`config.mk`:
```
export PLATFORM = ihp-sg13g2
export DESIGN_NAME = ifmap_decompressor_flat
export DESIGN_NICKNAME = d
export VERILOG_FILES = /design/src/rtl/ifmap_pkg.sv /design/src/rtl/ifmap_decompressor_if.sv /design/src/rtl/ifmap_byte_packer.sv /design/src/rtl/ifmap_decompressor.sv /design/src/flat_wrapper.sv
export SDC_FILE = /design/constraint.sdc
export NUM_CORES = 1
export LEC_CHECK = 0
export CAP_MARGIN = 20
export CORE_ASPECT_RATIO = 1.2
export CORE_MARGIN = 18
export CORE_UTILIZATION = 62
export DETAILED_ROUTE_END_ITERATION = 7
export DONT_BUFFER_PORTS = 1
export HOLD_SLACK_MARGIN = 0.02
export PLACE_DENSITY = 0.91
export SETUP_SLACK_MARGIN = 0.2
export SYNTH_ARGS = -nofsm -noshare
export SYNTH_HDL_FRONTEND = slang
export SYNTH_SLANG_ARGS = --single-unit
```
`constraint.sdc`:
```
create_clock -name clk -period 2.4 [get_ports clk]
set_input_delay 0.12 -clock clk [delete_from_list [all_inputs] [get_ports clk]]
set_output_delay 0.12 -clock clk [all_outputs]
set_load 0.1 [all_outputs]
```
`src/rtl/ifmap_pkg.sv`:
```
// Shared types for the ifmap decompressor: output packet layout, token field
// positions and decoder state encoding.
package ifmap_pkg;

    localparam int TOK_W         = 16;
    localparam int TOK_RUN_BIT   = 15;
    localparam int TOK_VAL_W     = 8;
    localparam int TOKS_PER_WORD = 4;
    localparam int LANES         = 8;

    typedef struct packed {
        logic [63:0] data;
        logic [5:0]  row_idx;
        logic [4:0]  col_idx;
        logic        last;
    } DECOMRPESS_FIFO_PACKET;

    typedef enum logic [2:0] {
        ST_IDLE,
        ST_FETCH,
        ST_DECODE,
        ST_DRAIN,
        ST_DONE
    } dec_state_e;

endpackage

```
`src/rtl/ifmap_decompressor_if.sv`:
```
// Global-buffer read port plus the decompressed-packet port toward ifmap_buffer.
// master = decompressor side, slave = global buffer / ifmap_buffer side.
interface ifmap_decompressor_if;
    import ifmap_pkg::*;

    logic [63:0]           gb_rdata;
    logic                  gb_rvalid;
    logic                  gb_rready;
    logic                  global_buffer_req;
    DECOMRPESS_FIFO_PACKET decompressed_fifo_packet;
    logic                  decompressor_ack;

    modport master (
        input  gb_rdata, gb_rvalid, global_buffer_req,
        output gb_rready, decompressed_fifo_packet, decompressor_ack
    );

    modport slave (
        output gb_rdata, gb_rvalid, global_buffer_req,
        input  gb_rready, decompressed_fifo_packet, decompressor_ack
    );

endinterface

```
`src/rtl/ifmap_byte_packer.sv`:
```
// Collects decoded bytes into an 8-lane group and holds each finished group in
// the packet register until ifmap_buffer takes it.
module ifmap_byte_packer
    import ifmap_pkg::*;
(
    input  logic                  clk,
    input  logic                  rst_n,
    input  logic                  wr_en,
    input  logic [LANES-1:0]      wr_mask,
    input  logic [63:0]           wr_data,
    input  logic                  group_full,
    input  logic [5:0]            row_idx,
    input  logic [4:0]            col_idx,
    input  logic                  last,
    input  logic                  req,
    output DECOMRPESS_FIFO_PACKET pkt,
    output logic                  pkt_valid,
    output logic                  ack
);

    logic [63:0] lane_buf;
    logic [63:0] merged;

    // NOTE: combinational blocks assign every output a default first so no latch is inferred.
    always_comb begin
        merged = lane_buf;
        for (int k = 0; k < LANES; k++) begin
            if (wr_mask[k]) merged[8*k +: 8] = wr_data[8*k +: 8];
        end
    end

    assign ack = pkt_valid && req;

    // NOTE: the lane buffer is reset along with everything else so a partial group never leaks into a new map.
    always_ff @(posedge clk or negedge rst_n) begin
        if (!rst_n) begin
            lane_buf  <= '0;
            pkt       <= '0;
            pkt_valid <= 1'b0;
        end else begin
            // NOTE: state registers use non-blocking assignments so every read sees the pre-edge value.
            if (wr_en) begin
                if (group_full) begin
                    pkt.data    <= merged;
                    pkt.row_idx <= row_idx;
                    pkt.col_idx <= col_idx;
                    pkt.last    <= last;
                    lane_buf    <= '0;
                end else begin
                    lane_buf    <= merged;
                end
            end
            if (wr_en && group_full) pkt_valid <= 1'b1;
            else if (ack)            pkt_valid <= 1'b0;
        end
    end

endmodule

```
`src/rtl/ifmap_decompressor.sv`:
```
// Fetches compressed words, expands literal / zero-run tokens into rows and emits 8-byte packets.
// Optional build macro DECOMP_OVERRUN_CHECK_EN enables the sticky row-overrun err flag.
module ifmap_decompressor
    import ifmap_pkg::*;
#(
    parameter int ROWS      = 35,
    parameter int ROW_BYTES = 256
) (
    input  logic                        clk,
    input  logic                        rst_n,
    input  logic                        start,
    ifmap_decompressor_if.master        bus,
    output logic                        busy,
    output logic                        done,
    output logic                        err
);

    localparam int PTR_W  = $clog2(ROW_BYTES);
    localparam int GROUPS = ROW_BYTES / LANES;

    dec_state_e       state;
    logic [63:0]      word;
    logic [1:0]       tok_idx;
    logic [8:0]       run_rem;
    logic             run_active;
    logic [PTR_W-1:0] byte_ptr;
    logic [5:0]       row_idx;
    logic             rready_q;

    logic             tok_run;
    logic [7:0]       tok_val;
    logic [9:0]       lane, pos, avail, room, n, pos_next, left;
    logic             row_end, group_full, consume, is_lit, last_row, stall, step;
    logic [LANES-1:0] wr_mask;
    logic [63:0]      wr_data;
    logic [4:0]       col_idx;
    logic             col_last;
    logic             pkt_valid, ack;

    assign tok_run = word[{tok_idx, 4'd15}];
    assign tok_val = word[{tok_idx, 4'd0} +: TOK_VAL_W];

    // A pending run continues from run_rem; otherwise the current token defines the byte count.
    always_comb begin
        lane       = {7'd0, byte_ptr[2:0]};
        pos        = 10'(byte_ptr);
        is_lit     = !run_active && !tok_run;
        avail      = run_active ? {1'b0, run_rem} : (tok_run ? 10'(tok_val) + 10'd1 : 10'd1);
        room       = 10'd8 - lane;
        n          = (avail < room) ? avail : room;
        pos_next   = pos + n;
        row_end    = (pos_next == 10'(ROW_BYTES));
        left       = avail - n;
        group_full = ((lane + n) == 10'd8);
        consume    = row_end || (left == 10'd0);
        wr_data    = is_lit ? {LANES{tok_val}} : 64'd0;
        wr_mask    = '0;
        for (int k = 0; k < LANES; k++) begin
            wr_mask[k] = (10'(k) >= lane) && (10'(k) < lane + n);
        end
    end

    assign last_row = (row_idx == 6'(ROWS - 1));
    assign col_idx  = 5'(byte_ptr >> 3);
    assign col_last = (col_idx == 5'(GROUPS - 1));
    assign stall    = group_full && pkt_valid && !ack;
    assign step     = (state == ST_DECODE) && !stall;

    ifmap_byte_packer u_packer (
        .clk        (clk),
        .rst_n      (rst_n),
        .wr_en      (step),
        .wr_mask    (wr_mask),
        .wr_data    (wr_data),
        .group_full (group_full),
        .row_idx    (row_idx),
        .col_idx    (col_idx),
        .last       (col_last),
        .req        (bus.global_buffer_req),
        .pkt        (bus.decompressed_fifo_packet),
        .pkt_valid  (pkt_valid),
        .ack        (ack)
    );

    assign bus.decompressor_ack = ack;
    assign bus.gb_rready        = rready_q;

    always_ff @(posedge clk or negedge rst_n) begin
        if (!rst_n) begin
            state      <= ST_IDLE;
            word       <= '0;
            tok_idx    <= '0;
            run_rem    <= '0;
            run_active <= 1'b0;
            byte_ptr   <= '0;
            row_idx    <= '0;
            rready_q   <= 1'b0;
            busy       <= 1'b0;
            done       <= 1'b0;
        end else begin
            case (state)
                ST_IDLE: begin
                    done <= 1'b0;
                    if (start) begin
                        state      <= ST_FETCH;
                        rready_q   <= 1'b1;
                        busy       <= 1'b1;
                        row_idx    <= '0;
                        byte_ptr   <= '0;
                        run_active <= 1'b0;
                        run_rem    <= '0;
                    end
                end
                ST_FETCH: begin
                    if (bus.gb_rvalid && rready_q) begin
                        word     <= bus.gb_rdata;
                        tok_idx  <= '0;
                        rready_q <= 1'b0;
                        state    <= ST_DECODE;
                    end
                end
                ST_DECODE: begin
                    if (!stall) begin
                        run_active <= !consume;
                        run_rem    <= left[8:0];
                        if (row_end) begin
                            byte_ptr <= '0;
                            if (!last_row) row_idx <= row_idx + 6'd1;
                        end else begin
                            byte_ptr <= pos_next[PTR_W-1:0];
                        end
                        // The final row's end abandons whatever tokens remain in the word.
                        if (row_end && last_row) begin
                            state <= ST_DRAIN;
                        end else if (consume) begin
                            tok_idx <= tok_idx + 2'd1;
                            if (tok_idx == 2'(TOKS_PER_WORD - 1)) begin
                                state    <= ST_FETCH;
                                rready_q <= 1'b1;
                            end
                        end
                    end
                end
                ST_DRAIN: begin
                    if (ack) begin
                        done  <= 1'b1;
                        busy  <= 1'b0;
                        state <= ST_DONE;
                    end
                end
                ST_DONE: begin
                    done  <= 1'b0;
                    state <= ST_IDLE;
                end
                default: state <= ST_IDLE;
            endcase
        end
    end

`ifdef DECOMP_OVERRUN_CHECK_EN
    always_ff @(posedge clk or negedge rst_n) begin
        if (!rst_n)                              err <= 1'b0;
        else if (state == ST_IDLE && start)      err <= 1'b0;
        else if (step && row_end && left != '0)  err <= 1'b1;
    end
`else
    assign err = 1'b0;
`endif

endmodule
```
`src/flat_wrapper.sv`:
```
// flat-port wrapper written by rule: the top's interface ports become plain ports
module ifmap_decompressor_flat import ifmap_pkg::*;
#(
    parameter int ROWS      = 35,
    parameter int ROW_BYTES = 256
)
  (clk, rst_n, start, busy, done, err, bus_gb_rdata, bus_gb_rvalid, bus_global_buffer_req, bus_gb_rready, bus_decompressed_fifo_packet, bus_decompressor_ack);
  ifmap_decompressor_if bus_i ();
  input  logic clk;
  input  logic rst_n;
  input  logic start;
  output logic busy;
  output logic done;
  output logic err;
  input wire logic [$bits(bus_i.gb_rdata)-1:0] bus_gb_rdata;
  input wire logic [$bits(bus_i.gb_rvalid)-1:0] bus_gb_rvalid;
  input wire logic [$bits(bus_i.global_buffer_req)-1:0] bus_global_buffer_req;
  output wire logic [$bits(bus_i.gb_rready)-1:0] bus_gb_rready;
  output wire logic [$bits(bus_i.decompressed_fifo_packet)-1:0] bus_decompressed_fifo_packet;
  output wire logic [$bits(bus_i.decompressor_ack)-1:0] bus_decompressor_ack;
  assign bus_i.gb_rdata = bus_gb_rdata;
  assign bus_i.gb_rvalid = bus_gb_rvalid;
  assign bus_i.global_buffer_req = bus_global_buffer_req;
  assign bus_gb_rready = bus_i.gb_rready;
  assign bus_decompressed_fifo_packet = bus_i.decompressed_fifo_packet;
  assign bus_decompressor_ack = bus_i.decompressor_ack;
  ifmap_decompressor #(.ROWS(ROWS), .ROW_BYTES(ROW_BYTES)) u_core (.clk(clk), .rst_n(rst_n), .start(start), .bus(bus_i), .busy(busy), .done(done), .err(err));
endmodule
```
`ihp-sg13g2_excerpts/config.mk`:
```
# Some lines of ihp-sg13g2/config.mk
# A value set with ?= is a default, which the design's own settings replace.
export DONT_USE_CELLS += \
sg13g2_lgcp_1 \
sg13g2_sighold \
sg13g2_slgcp_1 \
sg13g2_dfrbp_2
export IO_PLACER_V ?= Metal2
export IO_PLACER_H ?= Metal3
export MIN_ROUTING_LAYER    ?= Metal2
export MAX_ROUTING_LAYER    ?= Metal5
```
`ihp-sg13g2_excerpts/tech.lef`:
```
# Some lines of ihp-sg13g2/lef/sg13g2_tech.lef
LAYER Metal2
  TYPE ROUTING ;
  DIRECTION VERTICAL ;
  PITCH 0.48 ;
  WIDTH 0.20 ;
END Metal2
LAYER Metal3
  TYPE ROUTING ;
  DIRECTION HORIZONTAL ;
  PITCH 0.42 ;
  WIDTH 0.20 ;
END Metal3
LAYER Metal4
  TYPE ROUTING ;
  DIRECTION VERTICAL ;
  PITCH 0.48 ;
  WIDTH 0.20 ;
END Metal4
LAYER Metal5
  TYPE ROUTING ;
  DIRECTION HORIZONTAL ;
  PITCH 0.42 ;
  WIDTH 0.20 ;
END Metal5
# Some lines of ihp-sg13g2/lef/sg13g2_stdcell.lef
SITE CoreSite
  CLASS CORE ;
  SIZE 0.48 BY 3.78 ;
END CoreSite
```
`ihp-sg13g2_excerpts/setRC.tcl`:
```
# Some lines of ihp-sg13g2/setRC.tcl
# kohm/um and pF/um, for estimates until the routed wires are extracted.
set_layer_rc -layer Metal2 -resistance 2.53519E-03 -capacitance 1.69121E-04
set_layer_rc -layer Metal3 -resistance 1.54329E-03 -capacitance 1.82832E-04
set_layer_rc -layer Metal4 -resistance 6.31424E-04 -capacitance 1.66454E-04
set_layer_rc -layer Metal5 -resistance 6.84051E-04 -capacitance 8.57431E-05
set_wire_rc -signal -resistance 2.07259E-03 -capacitance 1.73072E-04
set_wire_rc -clock -resistance 2.48603E-03 -capacitance 1.44812E-04
```
`ihp-sg13g2_excerpts/cells.lib`:
```
/* An excerpt, not the whole library; the values are those that the flow read. It holds, for a
   selection of cell families, the type with the most instances after synthesis of the first run. It
   also covers part of the worst setup path after layout of the first run. Delay tables are given
   for some arcs of that path, cut to the rows and columns near its slews and loads. Of an arc's
   conditions, only those that set its delay on the path are kept. Other cells, attributes and
   tables are omitted. */
/* ihp-sg13g2/lib/sg13g2_stdcell_typ_1p20V_25C.lib */
library (sg13g2_stdcell_typ_1p20V_25C) {
  delay_model : table_lookup;
  capacitive_load_unit (1,pf);
  leakage_power_unit : "1pW";
  time_unit : "1ns";
  voltage_unit : "1V";
  input_threshold_pct_fall : 50;
  input_threshold_pct_rise : 50;
  nom_temperature : 25;
  nom_voltage : 1.2;
  output_threshold_pct_fall : 50;
  output_threshold_pct_rise : 50;
  slew_lower_threshold_pct_fall : 20;
  slew_lower_threshold_pct_rise : 20;
  slew_upper_threshold_pct_fall : 80;
  slew_upper_threshold_pct_rise : 80;
  operating_conditions (sg13g2_stdcell_typ_1p20V_25C) {
    process : 1;
    temperature : 25;
    voltage : 1.2;
  }
  lu_table_template (TIMING_DELAY_7x7ds1) {
    variable_1 : input_net_transition;
    variable_2 : total_output_net_capacitance;
  }
  cell (sg13g2_a21oi_1) {
    area : 9.072;
    cell_leakage_power : 114.477;
    pin (Y) {
      direction : "output";
      function : "!((A1*A2)+B1)";
    }
    pin (A1) {
      direction : "input";
      capacitance : 0.00301392;
    }
    pin (A2) {
      direction : "input";
      capacitance : 0.00304949;
    }
    pin (B1) {
      direction : "input";
      capacitance : 0.00287829;
    }
  }
  cell (sg13g2_a21oi_2) {
    area : 14.5152;
    pin (Y) {
      direction : "output";
      function : "!((A1*A2)+B1)";
      timing () {
        related_pin : "A1";
        timing_sense : negative_unate;
        timing_type : combinational;
        cell_fall (TIMING_DELAY_7x7ds1) {
          index_1 ("0.0186, 0.0966, 0.174");
          index_2 ("0.001, 0.0468");
          values ( \
            "0.0360945, 0.133629", \
            "0.0637239, 0.17566", \
            "0.0806653, 0.212489" \
          );
        }
      }
    }
    pin (A1) {
      direction : "input";
      capacitance : 0.00581304;
    }
    pin (A2) {
      direction : "input";
      capacitance : 0.00608028;
    }
    pin (B1) {
      direction : "input";
      capacitance : 0.00564011;
    }
  }
  cell (sg13g2_buf_2) {
    area : 9.072;
    pin (X) {
      direction : "output";
      function : "A";
      timing () {
        related_pin : "A";
        timing_sense : positive_unate;
        timing_type : combinational;
        cell_rise (TIMING_DELAY_7x7ds1) {
          index_1 ("0.0186, 0.0966, 0.174, 0.3294");
          index_2 ("0.001, 0.0468, 0.078");
          values ( \
            "0.0560683, 0.126202, 0.169967", \
            "0.0935084, 0.164723, 0.20844", \
            "0.117733, 0.190429, 0.234213", \
            "0.152792, 0.229717, 0.272788" \
          );
        }
      }
    }
    pin (A) {
      direction : "input";
      capacitance : 0.00261926;
    }
  }
  cell (sg13g2_dfrbpq_1) {
    area : 48.9888;
    cell_leakage_power : 510.516;
    pin (Q) {
      direction : "output";
      function : "IQ";
    }
    pin (CLK) {
      direction : "input";
      capacitance : 0.00276968;
    }
    pin (D) {
      direction : "input";
      capacitance : 0.00141962;
    }
    pin (RESET_B) {
      direction : "input";
      capacitance : 0.00508666;
    }
    ff (IQ,IQN) {
      clear : "RESET_B'";
      clocked_on : "CLK";
      next_state : "D";
    }
  }
  cell (sg13g2_dfrbpq_2) {
    area : 50.8032;
    pin (Q) {
      direction : "output";
      function : "IQ";
      timing () {
        related_pin : "CLK";
        timing_sense : non_unate;
        timing_type : rising_edge;
        cell_fall (TIMING_DELAY_7x7ds1) {
          index_1 ("0.0186, 0.0966, 0.174");
          index_2 ("0.001, 0.0468");
          values ( \
            "0.166796, 0.229169", \
            "0.204373, 0.266674", \
            "0.229688, 0.291984" \
          );
        }
      }
    }
    pin (CLK) {
      direction : "input";
      capacitance : 0.00277906;
    }
    pin (D) {
      direction : "input";
      capacitance : 0.00142328;
    }
    pin (RESET_B) {
      direction : "input";
      capacitance : 0.00513072;
    }
    ff (IQ,IQN) {
      clear : "RESET_B'";
      clocked_on : "CLK";
      next_state : "D";
    }
  }
  cell (sg13g2_nand2_1) {
    area : 7.2576;
    cell_leakage_power : 81.2456;
    pin (Y) {
      direction : "output";
      function : "!(A*B)";
    }
    pin (A) {
      direction : "input";
      capacitance : 0.00288593;
    }
    pin (B) {
      direction : "input";
      capacitance : 0.00297812;
    }
  }
  cell (sg13g2_nand2_2) {
    area : 10.8864;
    pin (Y) {
      direction : "output";
      function : "!(A*B)";
      timing () {
        related_pin : "A";
        timing_sense : negative_unate;
        timing_type : combinational;
        cell_fall (TIMING_DELAY_7x7ds1) {
          index_1 ("0.0966, 0.174, 0.3294");
          index_2 ("0.001, 0.0468");
          values ( \
            "0.0486642, 0.169885", \
            "0.0604594, 0.205843", \
            "0.0763355, 0.262417" \
          );
        }
      }
    }
    pin (A) {
      direction : "input";
      capacitance : 0.00559162;
    }
    pin (B) {
      direction : "input";
      capacitance : 0.00571313;
    }
  }
  cell (sg13g2_nor2_1) {
    area : 7.2576;
    cell_leakage_power : 82.9235;
    pin (Y) {
      direction : "output";
      function : "!(A+B)";
    }
    pin (A) {
      direction : "input";
      capacitance : 0.00304068;
    }
    pin (B) {
      direction : "input";
      capacitance : 0.00291906;
    }
  }
  cell (sg13g2_o21ai_1) {
    area : 9.072;
    cell_leakage_power : 126.64;
    pin (Y) {
      direction : "output";
      function : "!((A1+A2)*B1)";
    }
    pin (A1) {
      direction : "input";
      capacitance : 0.00337155;
    }
    pin (A2) {
      direction : "input";
      capacitance : 0.0033406;
    }
    pin (B1) {
      direction : "input";
      capacitance : 0.00320963;
    }
  }
  cell (sg13g2_xor2_1) {
    area : 14.5152;
    pin (X) {
      direction : "output";
      function : "(A^B)";
      timing () {
        related_pin : "A";
        timing_sense : positive_unate;
        timing_type : combinational;
        when : "!B";
        cell_rise (TIMING_DELAY_7x7ds1) {
          index_1 ("0.0966, 0.174, 0.3294");
          index_2 ("0.001, 0.0234, 0.039");
          values ( \
            "0.108702, 0.241829, 0.332504", \
            "0.133612, 0.266107, 0.356604", \
            "0.170334, 0.302101, 0.392365" \
          );
        }
      }
    }
    pin (A) {
      direction : "input";
      capacitance : 0.00574527;
    }
    pin (B) {
      direction : "input";
      capacitance : 0.00513561;
    }
  }
}
```
* Word-level counts from Yosys, hierarchy flattened
Cells that the tools add are included.
** Word-level totals
- Register bits :: 237
- Input port bits :: 69
- Logic and storage cells :: 155
** Cells by class
- Reduce and logical (&&, ||, !) cells :: 39
- Muxes and demuxes :: 55
- $add $sub $neg :: 7
- Eq/ne operators :: 20
- Magnitude comparators :: 17
- Shift-type cells :: 1
** Operator list (count)
- 2-to-1 mux 64 bit :: 2
- 2-to-1 mux 8 bit :: 11
- variable part select 64 x 7 -> 8 bit :: 1
- < comparator 3 x 10 -> 1 bit (first input constant) :: 4
- 2-to-1 mux 10 bit :: 3
- 2-to-1 mux 6 bit :: 4
- 2-to-1 mux 3 bit :: 7
- < comparator 1 x 10 -> 1 bit (first input constant) :: 2
- < comparator 2 x 10 -> 1 bit (first input constant) :: 2
- 2-to-1 mux 9 bit :: 2
- case mux 9 bit (2 select lines) :: 1
- case mux 8 bit (2 select lines) :: 1
- logical AND 1 bit :: 15
- 2-to-1 mux 1 bit :: 12
- case mux 3 bit (4 select lines) :: 1
- case mux 6 bit (2 select lines) :: 1
- adder 3 x 10 -> 10 bit :: 1
- adder 8 x 10 -> 10 bit :: 1
- == test 10 x 4 -> 1 bit (second input constant) :: 1
- == test 10 x 9 -> 1 bit (second input constant) :: 1
- logical NOT 10 bit :: 1
- < comparator 10 bit :: 1
- inequality test 2 bit (second input constant) :: 5
- AND reduction 5 bit :: 2
- 33 further kinds :: 57

* Depth between registers and ports, before layout
Gate-level depths: netlist of the first run.
- Word-level depth :: 14
- Mapped depth :: 18
- Mapped depth without buffers :: 11

* Modules after synthesis
Synthesis of the first run repeated with hierarchy kept, for this count alone.
** Second synthesis, totals
- Cells, all modules :: 1109
- Area total of the unflattened synthesis :: 19613.2 µm²
** By module, submodules not included
- ifmap_byte_packer :: times used 1, area an instance 12122.0 µm², cells each 668
- ifmap_decompressor :: times used 1, area an instance 7491.2 µm², cells each 441

* Least setup slack after synthesis of the first run
OpenSTA, ideal clock, no wires.
- Path kind :: register to register
- From :: register u_core.tok_idx[0]
- To :: register u_core.row_idx[5]
- Stages on the path, launching flop included :: 16
- Clock period less this slack :: 2.161 ns
- Setup slack :: 0.239 ns
- Library setup time :: 0.119 ns
- Arrival time :: 2.042 ns
- Cells stage by stage :: dfrbpq_1 -> buf_16 -> mux4_1 -> buf_8 -> xnor2_1 -> o21ai_1 -> buf_1 -> o21ai_1 -> o21ai_1 -> nor3_2 -> o21ai_1 -> nand4_1 -> buf_1 -> nor3_1 -> mux2_1 -> a21o_1
** On the way
- Cells in the longest elaborated chain, start to end :: 12
- Elaborated cells between the ends (all ways) :: 17
- Those cells by class :: add/sub: 3; order compare: 1; eq/ne: 4; shift: 1; mux: 5; reduce/logical: 3
** RTL lines
- start: declaration :: line ifmap_decompressor.sv:23 : logic [1:0] tok_idx;
- start signal: assignment :: line ifmap_decompressor.sv:136 : tok_idx <= tok_idx + 2'd1;
- variable part select 64 x 7 -> 8 bit / binary-select mux 1 bit (select 2 bit) (equally long branches) :: line ifmap_decompressor.sv:41, ifmap_decompressor.sv:40
- adder 8 x 1 -> 9 bit / 2-to-1 mux 1 bit (equally long branches) :: line ifmap_decompressor.sv:48, ifmap_decompressor.sv:40
- 2-to-1 mux 10 bit * (2 in a row) :: line ifmap_decompressor.sv:48 : avail = run_active ? {1'b0, run_rem} : (tok_run ? 10'(tok_val) + 10'd1 : 10'd1);
- < comparator 10 bit :: line ifmap_decompressor.sv:50 : n = (avail < room) ? avail : room;
- 2-to-1 mux 10 bit * :: line ifmap_decompressor.sv:50
- adder 3 x 10 -> 10 bit :: line ifmap_decompressor.sv:54 : group_full = ((lane + n) == 10'd8);
- == test 10 x 4 -> 1 bit :: line ifmap_decompressor.sv:54
- logical AND 1 bit (2 in a row) :: line ifmap_decompressor.sv:66 : assign stall = group_full && pkt_valid && !ack;
- inequality test 2 bit (no line)
- AND reduction 5 bit (no line) *
- end signal: assignment :: line ifmap_decompressor.sv:128 : if (!last_row) row_idx <= row_idx + 6'd1;
- end: declaration :: line ifmap_decompressor.sv:27 : logic [5:0] row_idx;
Mark *: on every way between the ends. The rest lies on a longest branch, timed or not. The select of a mux whose other input is x is not followed.
A chain may end at the register's enable or synchronous reset.

* Worst setup path in the final report of the first run
- From :: register u_core.tok_idx[0]
- To :: register u_core.u_packer.lane_buf[15]
** On the way
- Cells in the longest elaborated chain, start to end :: 12
- Elaborated cells between the ends (all ways) :: 21
- Those cells by class :: add/sub: 2; order compare: 2; eq/ne: 1; shift: 1; mux: 8; reduce/logical: 7
** RTL lines
- branches (longest 12 deep; another with < comparator 10 bit)
- end signal: assignment :: line ifmap_byte_packer.sv:50 : lane_buf <= merged;
- end: declaration :: line ifmap_byte_packer.sv:21 : logic [63:0] lane_buf;
Parallel ways; which one is timed is not known. The select of a mux whose other input is x is not followed.

* Use of the excerpt's cells after synthesis of the first run
** Cells by type
- dfrbpq_1 :: count 201, area of all instances 9846.7 µm²
- o21ai_1 :: count 156, area of all instances 1415.2 µm²
- nand2_1 :: count 156, area of all instances 1132.2 µm²
- nor2_1 :: count 96, area of all instances 696.7 µm²
- a21oi_1 :: count 90, area of all instances 816.5 µm²
- buf_2 :: count 31, area of all instances 281.2 µm²
- nand2_2 :: count 5, area of all instances 54.4 µm²
- a21oi_2 :: count 2, area of all instances 29.0 µm²
- xor2_1 :: count 2, area of all instances 29.0 µm²
- types not in the excerpt (28) :: count 322, area of all instances 4058.1 µm²
- all cells :: count 1061, area of all instances 18359.2 µm²

* Worst setup path after layout of the first run, arc by arc
Loads are pin plus wire capacitance. Wire resistance can move a delay away from a plain table lookup.
** Start of the path
- Path kind :: register to register
- Launch clock arrival :: 0.3185 ns
** Arcs
- dfrbpq_2 :: arc CLK -> Q, edges rise -> fall, wire delay to the input 0.0000 ns, input slew 0.0304 ns, fanout 2, load 0.0234 pF, arc delay 0.2026 ns, arrival at the output 0.5211 ns
- buf_8 :: arc A -> X, edges fall -> fall, wire delay to the input 0.0008 ns, input slew 0.0484 ns, fanout 5, load 0.0486 pF, arc delay 0.0940 ns, arrival at the output 0.6159 ns
- mux4_1 :: arc S0 -> X, edges fall -> rise, wire delay to the input 0.0001 ns, input slew 0.0332 ns, fanout 7, load 0.0451 pF, arc delay 0.3249 ns, arrival at the output 0.9409 ns
- nand2_2 :: arc A -> Y, edges rise -> fall, wire delay to the input 0.0010 ns, input slew 0.1933 ns, fanout 1, load 0.0083 pF, arc delay 0.0865 ns, arrival at the output 1.0284 ns
- xnor2_1 :: arc A -> Y, edges fall -> fall, wire delay to the input 0.0001 ns, input slew 0.0632 ns, fanout 2, load 0.0103 pF, arc delay 0.1316 ns, arrival at the output 1.1600 ns
- a22oi_1 :: arc B2 -> Y, edges fall -> rise, wire delay to the input 0.0001 ns, input slew 0.0796 ns, fanout 2, load 0.0125 pF, arc delay 0.1418 ns, arrival at the output 1.3019 ns
- buf_2 :: arc A -> X, edges rise -> rise, wire delay to the input 0.0002 ns, input slew 0.1418 ns, fanout 3, load 0.0232 pF, arc delay 0.1425 ns, arrival at the output 1.4446 ns
- xnor2_1 :: arc B -> Y, edges rise -> rise, wire delay to the input 0.0004 ns, input slew 0.0602 ns, fanout 2, load 0.0210 pF, arc delay 0.1846 ns, arrival at the output 1.6296 ns
- xor2_1 :: arc A -> X, edges rise -> rise, wire delay to the input 0.0005 ns, input slew 0.2074 ns, fanout 3, load 0.0184 pF, arc delay 0.2440 ns, arrival at the output 1.8741 ns
- buf_2 :: arc A -> X, edges rise -> rise, wire delay to the input 0.0003 ns, input slew 0.1873 ns, fanout 4, load 0.0290 pF, arc delay 0.1652 ns, arrival at the output 2.0395 ns
- nand3_1 :: arc B -> Y, edges rise -> fall, wire delay to the input 0.0001 ns, input slew 0.0723 ns, fanout 1, load 0.0105 pF, arc delay 0.1309 ns, arrival at the output 2.1705 ns
- nand3_1 :: arc C -> Y, edges fall -> rise, wire delay to the input 0.0002 ns, input slew 0.1134 ns, fanout 1, load 0.0174 pF, arc delay 0.1252 ns, arrival at the output 2.2959 ns
- buf_8 :: arc A -> X, edges rise -> rise, wire delay to the input 0.0004 ns, input slew 0.1076 ns, fanout 5, load 0.0714 pF, arc delay 0.1237 ns, arrival at the output 2.4201 ns
- a21oi_2 :: arc A1 -> Y, edges rise -> fall, wire delay to the input 0.0025 ns, input slew 0.0503 ns, fanout 4, load 0.0273 pF, arc delay 0.1065 ns, arrival at the output 2.5291 ns
- buf_2 :: arc A -> X, edges fall -> fall, wire delay to the input 0.0004 ns, input slew 0.0974 ns, fanout 4, load 0.0234 pF, arc delay 0.1280 ns, arrival at the output 2.6576 ns
- nand2b_1 :: arc A_N -> Y, edges fall -> fall, wire delay to the input 0.0007 ns, input slew 0.0493 ns, fanout 1, load 0.0066 pF, arc delay 0.0993 ns, arrival at the output 2.7576 ns
- o21ai_1 :: arc B1 -> Y, edges fall -> rise, wire delay to the input 0.0001 ns, input slew 0.0606 ns, fanout 1, load 0.0163 pF, arc delay 0.0990 ns, arrival at the output 2.8567 ns
** End of the path
- Arrival time :: 2.8572 ns
- Required time :: 2.5434 ns
- Setup slack :: -0.3138 ns

==> flow_summary.ini, run 1 <==
[status]
status = complete, but fails checks
violations = hold timing, setup timing

[worst_setup_path]
critical_path_class = register to register
cpPeakStageDelay_ns = 0.32
critPathSlowestCell = mux4_1
cp_max_fo = 7
crit_arrival_ns = 2.86
crit_required_ns = 2.54
cp_cell_sequence = buf_8, mux4_1, nand2_2, xnor2_1, a22oi_1, buf_2, xnor2_1, xor2_1, buf_2, nand3_1, nand3_1, buf_8, a21oi_2, buf_2, nand2b_1, o21ai_1
path_common_cell = buf_2
end_kind = register
cp-start-kind = register

[placed_design]
dp_hpwl_um = 26050
post-place-ws_ns = -0.1847
gp_congestion = 0.5574
port_buffers = 0
place_inst = 1110

[routing]
route.vias.total = 11002
wl_um = 61250
routed_via_density = 8.360
drc = 0
firstDrtPassIters = 5
wl_per_cell_um = 46.54
dr.first_iter.drc_count = 1692
drtAntennaViolNets = 0

[floorplanning]
die_h_um = 224.5
std_cell_rows = 49
start_util_pct = 63.35
nWellTaps = 0
io_pins = 150
die_w_um = 193.1
core_um2 = 28980
dieArea_um2 = 43350

[sta]
max_slew_margin_pct = 79.00
maxSlewViolCount = 0
fin_crit_ns = 2.714
finalSetupViolCount = 165
fmax_mhz = 368.5
fin_tns_setup_ns = -22.81
worstMarginPinSlew_ns = 0.5266
setup_ws_ns = -0.3138
timing.hold.ws_ns = -0.06391
fanout_violations = 0
fin_worst_skew_ns = 0.02085
hold_violations = 25
min_period_over_period_pct = 113.1
rsz0062_at_grt = true

[clocking]
cts_tree = built
cts_buffers = 31
clk_latency_ns = 0.32
cts_root_buffer = buf_8
cts_max_path_buffers = 3
cts_sinks = 201
htree_num_levels = 2
clk_pin_slew_ns = 0.03

[grt]
track_usage_pct = 14.92
grt_first_pass_wirelength_um = 73540
grt_max_degree = 202
grt_pass1_vias = 9234
grt_overflow_total = 0
antenna_found_initial = 3

[yosys]
synth.cell_area_um2 = 18360
avgSynthCellArea_um2 = 17.30
synth_nets = 1130
ys_ff_latch = 201
yosys_warnings = 1
synth_cells = 1061
synth_cell_type_count = 37
yosysSeqAreaShare_pct = 53.63

[layout]
seq_area_um2 = 9850
multiInputGateArea_um2 = 8109
drive_gt1_share_pct = 27.98
nFillCells = 695
final_core_util_pct = 84.81
final_common_cell = dfrbpq_1
fin_cells = 1316
mostFrequentLayoutCells = 199 x dfrbpq_1, 156 x o21ai_1, 140 x buf_1
syn2layout_area_growth_pct = 33.89
nets = 1382

[flow_run]
drv_cap = 0

[worst_hold_path]
hold_class = input port to asynchronous set/reset pin
-- area by class of cell --
class | instances | area share (%)
multi-input combinational | 741 | 32.99
clock buffer | 34 | 5.831
sequential | 201 | 40.07
inverter | 19 | 0.4281
clock inverter | 1 | 0.02214
antenna | 1 | 0.02214
timing repair buffer | 318 | 20.61
tie | 1 | 0.02952
-- worst paths after layout --
check / from / endpoint / slack, ns / depth (start not counted)
worst max-delay path: u_core.tok_idx[0] / u_core.u_packer.lane_buf[15] / -0.31 / 16
worst min-delay path: rst_n / u_core.word[21] / -0.06 / 0
worst max register to register: u_core.tok_idx[0] / u_core.u_packer.lane_buf[15] / -0.31 / 16
worst min register to register: u_core.u_packer.lane_buf[20] / u_core.u_packer.lane_buf[20] / 0.29 / 2
max in group asynchronous: rst_n / u_core.word[34] / 2.21 / 0
min in group clk: start / u_core.row_idx[4] / 0.08 / 3
-- layer usage --
layer | up-vias | track usage (%) | wire [um]
Metal5 | - | 0 | 231
Metal4 | 63 | 3.411 | 12730
Metal3 | 1423 | 18.38 | 20240
Metal2 | 5188 | 40.33 | 28050
Metal1 | 4328 | - | -
-- sequential cells by signal, indices dropped and copies added (netlist names) --
register                   flops
u_core.tok_idx                 2
u_core.state                   3
u_core.run_rem                 9
u_core.byte_ptr                8
u_core.u_packer.lane_buf      56
u_core.word                   36
u_core.bus.gb_rready           1
u_core.u_packer.pkt           76
u_core.run_active              1
u_core.row_idx                 6
u_core.u_packer.pkt_valid      1
u_core.done                    1
u_core.busy                    1
-- worst max-delay path: cells and delay by family (launching register included) --
family	cells	cell delay, ns
buf+inv	5	0.65
xor+xnor	3	0.55
simple gates	4	0.45
compound gates	3	0.35
mux	1	0.32
flops	1	0.20
-- cell families (layout without fill, tap and decap cells) --
| family | Yosys count | count (layout) | share of synthesized area [%] |
|---|---|---|---|
| compound gates | 292 | 292 | 15.27 |
| xor+xnor | 8 | 8 | 0.6325 |
| buf+inv | 118 | 372 | 6.345 |
| flops | 201 | 201 | 53.63 |
| mux | 63 | 63 | 7.205 |
| other cells | 1 | 2 | 0.03953 |
| simple gates | 378 | 378 | 16.88 |
-- through the flow --
stage	hold slack, ns	area [um^2]
after CTS	0.04948	22720
after global routing	0.01036	24580
after global placement	0.2502	18590
final	-0.06391	24580
after detailed placement	0.2503	18620
after floorplan	0.2170	18360
-- Yosys cell counts (all sizes together) --
cell / number / area [um^2]
xnor2: 6 / 87.09
nor2b: 9 / 81.65
nand2b: 16 / 145.2
and4: 1 / 14.52
a221oi: 9 / 130.6
xor2: 2 / 29.03
nand4: 8 / 87.09
nor3: 24 / 239.5
a21o: 17 / 215.9
nand2: 161 / 1187
a21oi: 92 / 845.5
buf: 99 / 1061
and2: 22 / 199.6
and3: 8 / 101.6
o21ai: 156 / 1415
or3: 1 / 12.70
dfrbpq: 201 / 9847
nor4: 10 / 119.8
or4: 1 / 14.52
tielo: 1 / 7.258
mux2: 54 / 979.8
a22oi: 18 / 195.3
nand3: 13 / 117.9
nand3b: 1 / 12.70
mux4: 9 / 342.9
or2: 4 / 36.29
inv: 19 / 103.4
nor2: 99 / 729.4
-- what timing repair did --
action	CTS	global route
resized for setup	200	177
pin swaps	71	74
endpoints found under the setup margin	164	165
hold endpoints to repair	36	0
setup buffers	70	64
hold buffers	36	0
Power of run 1 is left out: the tool's default activity adds up to more than one toggle a clock period on the data nets, which glitch-free logic cannot reach.
==> inputs of run 2 (changes only) <==
- PLACE_DENSITY: 0.91 -> 0.82
==> run 2 against run 1 <==
Effect of this change: first-iteration DRC count decreased by 51%; fmax increased by 9.6%; clock-buffer cell count unchanged; wire length decreased by 32%; sequential share of layout area increased by 3.8 points; highest routed layer unchanged; the run still ends with hold timing, setup timing unresolved; via count decreased by 18%.
==> flow_summary.ini, run 2 (same netlist as run 1, synthesis figures left out) <==
[placed_design]
place_inst = 1116
dp_hpwl_um = 24820
port_buffers = 0
gp_congestion = 0.5321

[sta]
min_period_over_period_pct = 103.2
rsz0062_at_grt = true
fmax_mhz = 403.8
max_slew_margin_pct = 81.10
fanout_violations = 0
fin_crit_ns = 2.476
maxSlewViolCount = 0
fin_tns_setup_ns = -1.198
timing.hold.ws_ns = -0.05156
finalSetupViolCount = 49
hold_violations = 22
worstMarginPinSlew_ns = 0.4740
setup_ws_ns = -0.07620
fin_worst_skew_ns = 0.01203

[worst_setup_path]
end_kind = register
critPathCapture = u_core.row_idx[5]
crit_start = u_core.tok_idx[0]
r2r_cells = 14
crit_required_ns = 2.59
cp_max_fo = 8
critical_path_class = register to register
reg2reg_setup_slack_ns = -0.08
cp-start-kind = register
r2r-start = u_core.tok_idx[0]
rr_endpoint = u_core.row_idx[5]
crit_arrival_ns = 2.66

[clocking]
cts_buffers = 31
cts_max_path_buffers = 3
cts_sinks = 201
clk_pin_slew_ns = 0.03
cts_tree = built
cts_root_buffer = buf_8
htree_num_levels = 2
clk_latency_ns = 0.31

[floorplanning]
start_util_pct = 63.35
die_w_um = 193.1
die_h_um = 224.5
nWellTaps = 0
std_cell_rows = 49
dieArea_um2 = 43350
io_pins = 150
core_um2 = 28980

[layout]
fin_cells = 1255
top_register = u_core.u_packer.pkt
final_common_cell = dfrbpq_1
nets = 1322
final_core_util_pct = 77.43
reg.largest.list = u_core.u_packer.pkt x76, u_core.u_packer.lane_buf x56, u_core.word x36
drive_gt1_share_pct = 17.93
diodes = 0
syn2layout_area_growth_pct = 22.24
largest_register_ffs = 76
mostFrequentLayoutCells = 201 x dfrbpq_1, 156 x o21ai_1, 130 x nand2_1

[routing]
drtAntennaViolNets = 0
dr.first_iter.drc_count = 832
wl_um = 41890
route.vias.total = 9049
firstDrtPassIters = 5
wl_per_cell_um = 33.38
drc = 0
routed_via_density = 7.210

[grt]
grt_max_degree = 202
track_usage_pct = 11.40
grt_first_pass_wirelength_um = 58490
antenna_found_initial = 0
grt_pass1_vias = 8264
grt_overflow_total = 0

[worst_hold_path]
hold_class = input port to asynchronous set/reset pin

[status]
status = complete, but fails checks
violations = hold timing, setup timing

[flow_run]
drv_cap = 0
-- run 2: cell types whose count changed in the layout (fill, tap and decap cells not counted), moves of 19 or more --
cell	previous run	this run
a21oi_1	48	72
a21oi_2	44	20
buf_1	140	121
buf_16	69	39
nand2_1	80	130
nand2_2	81	31
-- run 2: repair_timing --
| item | in CTS | in global routing |
|---|---|---|
| resized for setup | 62 | 140 |
| pin swaps | 22 | 51 |
| endpoints found under the hold margin | 36 | 0 |
| endpoints found under the setup margin | 159 | 165 |
| hold buffers | 36 | 0 |
| setup buffers | 36 | 32 |
-- run 2: area by class of cell --
| class | count | area (um^2) |
|---|---|---|
| timing repair buffer | 258 | 3369 |
| inverter | 19 | 103.4 |
| sequential | 201 | 9847 |
| clock buffer | 34 | 1433 |
| tie | 1 | 7.258 |
| fill | 995 | 6541 |
| clock inverter | 1 | 5.443 |
| multi-input combinational | 741 | 7677 |
-- run 2: through the flow --
step	hold WS, ns	area, um^2	setup WS, ns
floorplan	0.2170	18360	0.2387
global placement	0.2500	18610	0.07367
detailed placement	0.2503	18620	-0.1150
CTS	0.03586	21230	0.1118
global route	0.04049	22440	-0.2210
finish	-0.05156	22440	-0.07620
-- run 2: how the worst min path moves through the flow --
stage | startpoint | end | slack (ns) | cells past startpoint
2_1_floorplan | rst_n | u_core.bus.gb_rready | 0.22 | 0
3_3_place_gp | bus_gb_rdata[4] | u_core.word[4] | 0.25 | 1
3_5_place_dp | bus_gb_rdata[23] | u_core.word[23] | 0.25 | 1
4_1_cts | rst_n | u_core.u_packer.pkt[8] | 0.04 | 0
5_1_grt | rst_n | u_core.u_packer.pkt[7] | 0.04 | 0
6_report | rst_n | u_core.u_packer.pkt[7] | -0.05 | 0
-- run 2: worst max-delay path: stages, from the launching register on --
cell and delay [ns]:
dfrbpq_1 0.18, buf_8 0.09, mux4_1 0.26, buf_2 0.13, inv_1 0.05, nor3_2 0.13
o21ai_1 0.13, a221oi_1 0.28, nor3_2 0.14, buf_2 0.11, o21ai_1 0.16, nand4_1 0.23
nor3_2 0.15, mux2_1 0.20, a21o_1 0.12
-- run 2: routing by layer --
layer / wire length (um) / track usage (%) / share of wire, % / vias to the layer above
Metal4: 4122 / 0.6683 / 9.8 / 8
Metal3: 16030 / 16.08 / 38 / 573
Metal1: - / - / - / 4194
Metal2: 21700 / 30.21 / 52 / 4274
Metal5: 32 / 0 / 0.076 / -
Power of run 2 is left out for the same reason.
==> inputs of run 3 (changes only) <==
==> constraint.sdc (replaced) <==
create_clock -name clk -period 2.4 [get_ports clk]
set_input_delay 0 -clock clk [delete_from_list [all_inputs] [get_ports clk]]
set_output_delay 0 -clock clk [all_outputs]
set_load 0.1 [all_outputs]
==> run 3 against run 2 <==
Effect of this change: the run still ends with hold timing, setup timing unresolved; worst setup slack got worse by 0.18 ns; clock-buffer cell count unchanged; core utilization increased by 1.7 points; global-route usage increased by 0.69 points; highest routed layer unchanged.
==> flow_summary.ini, run 3 (same netlist as run 1, synthesis figures left out) <==
[clocking]
cts_root_buffer = buf_8
cts_buffers = 31
cts_max_path_buffers = 3
clk_pin_slew_ns = 0.03
htree_num_levels = 2
clk_latency_ns = 0.30
cts_tree = built
cts_sinks = 201

[worst_setup_path]
cp_max_fo = 8
r2r_cells = 15
end_kind = register
crit_required_ns = 2.54
crit_arrival_ns = 2.80
crit_start = u_core.tok_idx[0]
critical_path_class = register to register
critPathCapture = u_core.tok_idx[1]
rr_endpoint = u_core.tok_idx[1]
reg2reg_setup_slack_ns = -0.25
r2r-start = u_core.tok_idx[0]
cp-start-kind = register

[sta]
maxSlewViolCount = 0
fin_crit_ns = 2.654
setup_ws_ns = -0.2540
fmax_mhz = 376.8
fanout_violations = 0
min_period_over_period_pct = 110.6
fin_tns_setup_ns = -10.88
finalSetupViolCount = 135
max_slew_margin_pct = 78.79
timing.hold.ws_ns = -0.1566
fin_worst_skew_ns = 0.009652
worstMarginPinSlew_ns = 0.5318
rsz0062_at_grt = true
hold_violations = 111

[floorplanning]
die_h_um = 224.5
dieArea_um2 = 43350
io_pins = 150
nWellTaps = 0
core_um2 = 28980
start_util_pct = 63.35
die_w_um = 193.1
std_cell_rows = 49

[layout]
nFillCells = 931
nets = 1377
mostFrequentLayoutCells = 200 x dfrbpq_1, 156 x o21ai_1, 149 x buf_1
largest_register_ffs = 76
top_register = u_core.u_packer.pkt
final_common_cell = dfrbpq_1
multiInputGateArea_um2 = 7729
drive_gt1_share_pct = 19.01
reg.largest.list = u_core.u_packer.pkt x76, u_core.u_packer.lane_buf x56, u_core.word x36
syn2layout_area_growth_pct = 24.95
seq_area_um2 = 9849
final_area_um2 = 22940

[routing]
top_layer = Metal5
wl_metal2_um = 23130
routed_via_density = 7.357
firstDrtPassIters = 5
dr.first_iter.drc_count = 945
wl_um = 45900
wl_metal3_um = 17160
dr_wl_metal4_um = 5552
drc = 0
route.vias.total = 9645
drtAntennaViolNets = 0
wl_per_cell_um = 35.01

[worst_hold_path]
hold_class = input port to asynchronous set/reset pin

[flow_run]
drv_cap = 0

[placed_design]
dp_hpwl_um = 25480
port_buffers = 0
gp_congestion = 0.5475
dpl_cell_area_um2 = 18600

[grt]
grt_max_degree = 115
antenna_found_initial = 1
track_usage_pct = 12.09
grt_overflow_total = 0
grt_pass1_vias = 8472
grt_first_pass_wirelength_um = 61650

[status]
violations = hold timing, setup timing
status = complete, but fails checks
==> run 3: how the worst min path moves through the flow <==
stage / end / cells past startpoint / slack (ns)
floorplan: u_core.bus.gb_rready / 0 / 0.1
global placement: u_core.word[22] / 1 / 0.13
detailed placement: u_core.word[7] / 1 / 0.13
CTS: u_core.u_packer.lane_buf[36] / 0 / 0.03
global route: u_core.u_packer.lane_buf[54] / 0 / -0.01
finish: u_core.u_packer.lane_buf[54] / 0 / -0.16
==> run 3: routing by layer <==
metal / vias to the layer above / track usage (%)
Metal1: 4311 / -
Metal2: 4566 / 32.20
Metal3: 751 / 16.33
Metal4: 17 / 1.476
Metal5: - / 0
==> run 3: cell type report <==
type | count | share of cell area [%]
clock buffers | 34 | 6.248
tie cells | 1 | 0.03164
multi-input cells | 741 | 33.69
diodes | 1 | 0.02373
flip-flops and latches | 201 | 42.93
clock inverters | 1 | 0.02373
repair buffers | 313 | 16.60
inverters | 19 | 0.4508
==> run 3: what timing repair did <==
action | 4_1_cts | 5_1_grt
gates cloned | 0 | 0
hold endpoints to repair | 111 | 0
setup buffers | 48 | 59
gates resized for setup | 71 | 157
endpoints found under the setup margin | 162 | 165
pin swaps | 32 | 74
hold buffers | 42 | 0
==> run 3: per-stage QoR <==
step | instances | utilization, % | setup slack, ns
2_1_floorplan | 1061 | - | 0.2387
3_3_place_gp | 1111 | 64.19 | -0.003113
3_5_place_dp | 1111 | 64.19 | -0.06175
4_1_cts | 1236 | 74.00 | 0.1484
5_1_grt | 1311 | 79.15 | -0.3717
6_report | 1311 | 79.15 | -0.2540
==> run 3: critical path, stage by stage, from the launching register on <==
cell and delay (ns):
dfrbpq_2 0.19, buf_4 0.11, mux4_1 0.26, buf_2 0.12
and3_1 0.20, nand4_1 0.19, nand3b_1 0.12, nand3_1 0.12
buf_4 0.12, nor2_2 0.08, nand2_2 0.09, a221oi_1 0.27
a21oi_2 0.18, buf_2 0.12, o21ai_1 0.15, nand3_1 0.18
Power of run 3 is left out for the same reason.
